[src/rtl/attribute_store_pkg.sv]
// Shared constants for the attribute store: field widths, slot count,
// attribute type codes and the element-collection FSM states.
package attribute_store_pkg;

  localparam int ATTRIBUTE_TYPE_BITS = 4;
  localparam int ATTRIBUTE_VAL_BITS  = 16;
  localparam int NUM_ATTRIBUTES      = 11;

  // Type code k lands in slot k-1; code 0 is reserved as "no attribute".
  localparam int ATTR_COLOR    = 1;
  localparam int ATTR_SIZE     = 2;
  localparam int ATTR_WIDTH    = 3;
  localparam int ATTR_HEIGHT   = 4;
  localparam int ATTR_SRC      = 5;
  localparam int ATTR_HREF     = 6;
  localparam int ATTR_BG       = 7;
  localparam int ATTR_PADDING  = 8;
  localparam int ATTR_MARGIN   = 9;
  localparam int ATTR_BORDER   = 10;
  localparam int ATTR_POSITION = 11;

  typedef enum logic [1:0] {
    ST_IDLE    = 2'd0,
    ST_COLLECT = 2'd1,
    ST_RESTART = 2'd2,
    ST_COMMIT  = 2'd3
  } state_t;

  function automatic logic is_known(input int code, input int num);
    return (code >= 1) && (code <= num);
  endfunction

endpackage

[src/rtl/attribute_store_edge_detect.sv]
// Rising-edge pulse generator for the attribute parser's has_finished level.
module attr_edge_detect (
  input  logic clock,
  input  logic reset,
  input  logic level,
  output logic rise
);

  logic prev;

  always_ff @(posedge clock) begin
    if (reset) prev <= 1'b0;
    else       prev <= level;
  end

  assign rise = level & ~prev;

endmodule

[src/rtl/attribute_store.sv]
// Collects typed attributes for one element into a shadow set and publishes
// the whole set atomically when the element closes.
module attribute_store
  import attribute_store_pkg::*;
#(
  parameter int TYPE_W  = ATTRIBUTE_TYPE_BITS,
  parameter int VAL_W   = ATTRIBUTE_VAL_BITS,
  parameter int NUM_ATT = NUM_ATTRIBUTES
) (
  input  logic                     clock,
  input  logic                     reset,
  input  logic                     element_start,
  input  logic                     element_end,
  input  logic                     attr_done,
  input  logic [TYPE_W-1:0]        in_type,
  input  logic [VAL_W-1:0]         in_value,
  output logic                     attr_restart,
  output logic [NUM_ATT*VAL_W-1:0] out_style,
  output logic [NUM_ATT-1:0]       out_present,
  output logic                     style_valid,
  output logic [3:0]               attr_count,
  output logic                     err_unknown,
  output logic                     busy
);

  state_t                   state, state_next;
  logic [NUM_ATT*VAL_W-1:0] shadow;
  logic [NUM_ATT-1:0]       mask;
  logic                     pending_end;
  logic                     done_rise;
  logic                     clear_elem;
  logic                     capture;
  logic                     set_pending;
  logic                     known;

  attr_edge_detect u_edge (
    .clock (clock),
    .reset (reset),
    .level (attr_done),
    .rise  (done_rise)
  );

  assign known = is_known(int'(in_type), NUM_ATT);
  assign busy  = (state != ST_IDLE);

  always_comb begin
    state_next   = state;
    attr_restart = 1'b0;
    style_valid  = 1'b0;
    clear_elem   = 1'b0;
    capture      = 1'b0;
    set_pending  = 1'b0;
    case (state)
      ST_IDLE: begin
        if (element_start) begin
          clear_elem = 1'b1;
          state_next = ST_COLLECT;
        end
      end
      ST_COLLECT: begin
        if (element_start) begin
          clear_elem = 1'b1;
          state_next = ST_COLLECT;
        end else if (done_rise) begin
          capture     = 1'b1;
          set_pending = element_end;
          state_next  = ST_RESTART;
        end else if (element_end) begin
          state_next = ST_COMMIT;
        end
      end
      ST_RESTART: begin
        attr_restart = 1'b1;
        if (element_start) begin
          clear_elem = 1'b1;
          state_next = ST_COLLECT;
        end else if (pending_end || element_end) begin
          state_next = ST_COMMIT;
        end else begin
          state_next = ST_COLLECT;
        end
      end
      ST_COMMIT: begin
        style_valid = 1'b1;
        state_next  = ST_IDLE;
      end
      default: state_next = ST_IDLE;
    endcase
  end

  // Published outputs load on the edge entering COMMIT so they are already
  // stable during the style_valid cycle.
  always_ff @(posedge clock) begin
    if (reset) begin
      state       <= ST_IDLE;
      shadow      <= '0;
      mask        <= '0;
      attr_count  <= 4'd0;
      err_unknown <= 1'b0;
      pending_end <= 1'b0;
      out_style   <= '0;
      out_present <= '0;
    end else begin
      state <= state_next;
      if (clear_elem) begin
        shadow      <= '0;
        mask        <= '0;
        attr_count  <= 4'd0;
        err_unknown <= 1'b0;
        pending_end <= 1'b0;
      end else if (capture) begin
        if (known) begin
          for (int k = 0; k < NUM_ATT; k++) begin
            if (in_type == TYPE_W'(k + 1)) begin
              shadow[k*VAL_W +: VAL_W] <= in_value;
              mask[k]                  <= 1'b1;
            end
          end
          if (attr_count != 4'hF) attr_count <= attr_count + 4'd1;
        end else begin
          err_unknown <= 1'b1;
        end
        if (set_pending) pending_end <= 1'b1;
      end
      if (state_next == ST_COMMIT) begin
        out_style   <= shadow;
        out_present <= mask;
        pending_end <= 1'b0;
      end
    end
  end

endmodule

[config.mk]
export PLATFORM = asap7
export DESIGN_NAME = attribute_store
export DESIGN_NICKNAME = d
export VERILOG_FILES = /design/src/rtl/attribute_store_pkg.sv /design/src/rtl/attribute_store_edge_detect.sv /design/src/rtl/attribute_store.sv
export SDC_FILE = /design/constraint.sdc
export NUM_CORES = 1
export LEC_CHECK = 0
export ABC_AREA = 1
export BUFFER_PORTS_ARGS = -buffer_cell BUFx2_ASAP7_75t_R
export CAP_MARGIN = 20
export CELL_PAD_IN_SITES_DETAIL_PLACEMENT = 0
export CELL_PAD_IN_SITES_GLOBAL_PLACEMENT = 2
export CORE_MARGIN = 0.5
export CORE_UTILIZATION = 43
export CORNER = TC
export DETAILED_ROUTE_END_ITERATION = 7
export GPL_TIMING_DRIVEN = 0
export PLACE_DENSITY = 0.95
export SLEW_MARGIN = 20
export SYNTH_ARGS = -nofsm -noshare
export SYNTH_HDL_FRONTEND = slang
export SYNTH_SLANG_ARGS = --single-unit
[constraint.sdc]
# times in ps, capacitances in fF
create_clock -name clock -period 800 [get_ports clock]
set_clock_uncertainty 15 [all_clocks]
set_input_delay 120 -clock clock [delete_from_list [all_inputs] [get_ports clock]]
set_output_delay 120 -clock clock [all_outputs]
set_load 1 [all_outputs]
==> results.toml, run 1 <==
[global_routing]
grt_pass1_wl_mm = 9.145
grt_max_degree = 24
grt_use_total_pct = 10.44
grt_pass1_vias = 16290
grt_overflow = 0

[sta]
setup_violations = 0
min_period_over_period_pct = 48.81
timing.hold.ws_ps = 23.69
hold_violations = 0
maxSlewHeadroom_pct = 63.13
finalSetupTns_ps = 0
finalMaxSlewViolations = 0
max_freq_mhz = 2561
rsz0062_at_grt = "no"
final.min_clock_period_ps = 390.4
max_slew.worst_pin.slew_ps = 118.0

[final_layout]
diodes = 0
synthToLayoutAreaGrowth_pct = 11.70
drive_above_1_share_pct = 26.60
fin_area_um2 = 309.2
stdcell_count = 2609
fin_nets = 2386

[synthesis]
yosysSeqAreaShare_pct = 40.34
synth_nets = 2145
syn-instance-count = 2120
yosysWarnings = 1
yosysUniqueCellTypes = 23
ys_seq_elements = 383
syn-cell-area_um2 = 276.9
avgSynthCellArea_um2 = 0.1306

[power]
powerDensity_nw_per_um2 = 3852
peakVddDrop_mv = 1.818
p_leak_uw = 0.2867

[route]
vias = 17679
wl_per_cell_um = 2.335
drt_pass1_iterations = 5
drt_iter0_markers = 303
antenna_left = 0
drc = 0
vias_per_cell = 6.776
drt_wl_total_mm = 6.091

[critical_path]
cp_data_required_time_ps = 665
worstPathMaxFanout = 4
worstSetupPathType = "register to primary output"
worstPathArrival_ps = 255
cp-end-kind = "primary output"
cp-start-kind = "register"

[die]
die_w_um = 26.37
num_rows = 93
initial_core_util_pct = 43.54
pin_count = 220
dieArea_um2 = 695.6
die-height_um = 26.37
core-area_um2 = 635.9

[placement]
dpl.hpwl_mm = 4.591
dp_cells = 2569
routabilityCongestion = 0.5485
io_buffers = 216
placed_cell_area_um2 = 299.4

[clock_tree]
cts_setup_buffers = 0
clk_latency_ps = 95
clock-root-buffer = "BUFx8"
cts_buffers = 23
clockBufferDepth = 3
cts_hold_buf = 0
clock_sinks = 383
clk_pin_slew_ps = 17
tritoncts = "done"
h-tree-depth = 1
cts-resized-gates = 0

[run]
drv_cap = 0

[run_status]
status = "finished clean"

[hold_path]
min_path_type = "primary input to register"
-- power breakdown --
group / leakage, uW / switching, uW / internal (uW) / total [uW]
Combinational: 0.188 / 98.2 / 48.1 / 146
Clock: 0.0148 / 208 / 242 / 450
Sequential: 0.0842 / 4.14 / 591 / 595
-- registers in the layout, indices dropped and copies added, names as in the netlist --
name,count
u_edge.prev,1
state,2
attr_count,4
shadow,176
err_unknown,1
out_present,11
pending_end,1
mask,11
out_style,176
-- metal layers --
metal	vias to the layer above	wire length, um	part of all wire, %	GRT usage [%]
M1	7040	-	-	-
M2	9765	2517	41	25.24
M3	715	2992	49	21.42
M4	159	455	7.5	2.723
M5	0	126	2.1	1.288
M6	0	0	0	0
M7	-	0	0	0
-- synth_stat cells, drive strengths merged --
cell | count | share of area, %
AO21 | 1 | 0.032
OAI21 | 368 | 16
BUF | 177 | 5.5
INV | 388 | 6.1
NOR2 | 204 | 6.5
AND2 | 189 | 6.0
OA21 | 1 | 0.037
DFFHQN | 383 | 40
NOR3 | 3 | 0.17
AOI21 | 195 | 8.2
NAND2 | 28 | 0.97
XOR2 | 2 | 0.12
AOI211 | 1 | 0.063
NAND3 | 180 | 10
-- kinds of logic after synthesis --
logic type / Yosys count / share of synthesized area (%)
AND/OR/NAND/NOR: 604 / 24.01
AO/OA/AOI/OAI: 566 / 23.85
buffers and inverters: 565 / 11.69
flip-flops: 383 / 40.34
XOR/XNOR: 2 / 0.1159
-- per-stage QoR --
stage	util [%]	total power (uW)	worst slack, ps
global placement	47.08	761.1	397.5
CTS	48.63	1197	406.5
finish	48.63	1191	409.6
global route	48.63	1217	398.1
floorplan	-	724.7	456.2
detailed placement	47.08	762.1	394.3
-- critical path, stage by stage (launching register included) --
cell and delay (ps):
DFFHQNx1 76, INVx2 22, NAND2x1 28, INVx1 12, BUFx2 20
-- final timing paths --
path / start / slack (ps) / endpoint / cells past startpoint
max: state[1] / 410 / style_valid / 4
max reg2reg: state[1] / 458 / shadow[146] / 6
min: reset / 24 / state[1] / 2
min reg2reg: mask[4] / 37 / mask[4] / 1
-- cells in the final DEF, fill, tap and decap left out, drive strengths merged, types with 2 or more instances in the layout --
| cell type | synthesis | final |
|---|---|---|
| BUF | 177 | 429 |
| NOR2 | 204 | 204 |
| NOR3 | 3 | 3 |
| NAND3 | 180 | 180 |
| DFFHQN | 383 | 383 |
| AOI21 | 195 | 195 |
| INV | 388 | 391 |
| NAND2 | 28 | 28 |
| XOR2 | 2 | 2 |
| OAI21 | 368 | 368 |
| AND2 | 189 | 189 |
-- cell type report --
type,instances,area (um^2)
Fill cell,3311,326.7
Timing Repair Buffer,216,15.75
Multi-Input combinational cell,1172,132.8
Inverter,388,17.01
Tap cell,233,6.794
Sequential cell,383,111.7
Clock inverter,4,0.6707
Buffer,177,15.34
Clock buffer,36,9.171
Power figures use the tool's default switching activity.
==> run 2: changes to the inputs <==
CORE_UTILIZATION = 36   (was 43)
PLACE_DENSITY = 0.89   (was 0.95)
clock period = 325 ps   (was 800 ps; I/O delays follow)
==> run 2 against run 1 <==
Compared with the run above: non-clock buffer count is 63 higher; die area is 19% higher; cell area is 1.9% higher; hold slack worse by 19 ps; combinational power grew to 2.6 times the previous value; first-iteration DRC count is 19% lower; clock-buffer cell count is 1 higher; critical path depth is 3 higher; utilization is 7.2 points lower; sequential power is 150% higher; via count is 1.8% higher; critical endpoint is now shadow[96]; largest power group unchanged.
==> results.toml, run 2 (same netlist as run 1, synthesis figures left out) <==
[clock_tree]
clock-root-buffer = "BUFx8"
tritoncts = "done"
clock_sinks = 383
clk_pin_slew_ps = 19
clockBufferDepth = 3
cts_buffers = 23
h-tree-depth = 1
clk_latency_ps = 95

[global_routing]
grt_use_total_pct = 9.580
grt_overflow = 0
grt_pass1_vias = 17167
grt_max_degree = 24
grt_pass1_wl_mm = 9.770

[placement]
io_buffers = 216
dp_cells = 2592
pre_cts_ws_ps = -10.66
routabilityCongestion = 0.5568
dpl.hpwl_mm = 4.942

[hold_path]
min_path_type = "primary input to register"

[route]
vias = 17998
drt_pass1_iterations = 4
dr_wl_m4_um = 371
wl_m3_mm = 3.368
drc = 0
wl_m2_mm = 2.641
vias_per_cell = 6.676
drt_wl_total_mm = 6.562
drt_iter0_markers = 245
antenna_left = 0
wl_per_cell_um = 2.434

[final_layout]
diodes = 0
reg_top3 = "out_style: 176 flops, shadow: 176 flops"
layout_common_cells = "INVx1 (386), DFFHQNx1 (382), BUFx2 (377), OAI21x1 (368), NOR2x1 (203)"
synthToLayoutAreaGrowth_pct = 13.87
stdcell_count = 2696
fin_nets = 2449
drive_above_1_share_pct = 28.57
final_common_cell = "INVx1"

[die]
die_w_um = 28.73
core-area_um2 = 761.4
num_rows = 102
pin_count = 220
die-height_um = 28.73
dieArea_um2 = 825.5
initial_core_util_pct = 36.36

[power]
p_leak_uw = 0.2948
powerDensity_nw_per_um2 = 9381
peakVddDrop_mv = 3.984

[run_status]
status = "finished clean"

[critical_path]
worstPathArrival_ps = 375
critPathTopFamily = "buffers and inverters"
worstPathMaxFanout = 10
worstSetupPathType = "register to register"
cpMaxStageDelayCell = "DFFHQNx2"
critPathMaxStageDelay_ps = 70
cp_data_required_time_ps = 383
cp_num_buf_inv = 4
cp-start-kind = "register"
cp_common_cell = "BUFx2"
cp-end-kind = "register"
worstPathCellList = "INVx2, NAND2x1, AO21x1, BUFx2, BUFx2, BUFx2, AOI21x1"

[sta]
hold_violations = 0
min_period_over_period_pct = 97.73
maxSlewHeadroom_pct = 64.37
setup_violations = 0
max_freq_mhz = 3148
setup_slack_ps = 7.375
max_slew.worst_pin.slew_ps = 114.0
finalMaxSlewViolations = 0
timing.hold.ws_ps = 4.614
final.min_clock_period_ps = 317.6
rsz0062_at_grt = "no"

[run]
drv_cap = 0
run 2: per-stage QoR:
step | utilization, % | setup TNS (ps) | power (uW) | instance area, um^2
global route | 41.40 | 0 | 3027 | 315.3
detailed placement | 39.41 | -876.3 | 1879 | 300.1
finish | 41.40 | 0 | 2957 | 315.3
floorplan | - | 0 | 1783 | 276.9
global placement | 39.41 | -689.7 | 1876 | 300.1
CTS | 41.28 | 0 | 2974 | 314.3
run 2: repair_timing:
action / 4_1_cts / 5_1_grt
pin swaps: 2 / 0
gates resized for setup: 2 / 19
hold buffers: 53 / 3
setup endpoints to repair: 170 / 186
endpoints found under the hold margin: 21 / 3
setup buffers: 5 / 2
cloned: 0 / 0
run 2: cell type report:
cell class,count,area [um^2]
Clock inverter,4,0.3499
Tap cell,256,7.465
Fill cell,3809,446.2
Sequential cell,383,111.7
Clock buffer,37,9.462
Multi-Input combinational cell,1172,132.8
Timing Repair Buffer,279,20.56
Buffer,177,15.89
Inverter,388,17.01
run 2: routing by layer:
layer	up-vias	part of all wire, %	global-route usage, %
M1	7167	-	-
M2	9935	40	21.92
M3	710	51	20.81
M4	184	5.7	1.936
M5	2	2.7	1.554
M6	0	0	0
M7	-	0	0
run 2: path summary, 6_finish.rpt:
path	startpoint	end	slack (ps)	depth (start not counted)
max	state[1]	shadow[96]	7	7
min	attr_done	u_edge.prev	5	4
max reg2reg	state[1]	shadow[96]	7	7
min reg2reg	mask[1]	mask[1]	38	1
run 2: tightest hold or removal path: cells and delay by family:
family,cells,cell delay (ps)
simple gates,1,21
buf+inv,3,58
run 2: power by group:
group | internal [uW] | switching (uW) | leakage [uW]
clock | 610 | 507 | 0.0150
sequential | 1450 | 10.2 | 0.0843
combinational | 128 | 248 | 0.196
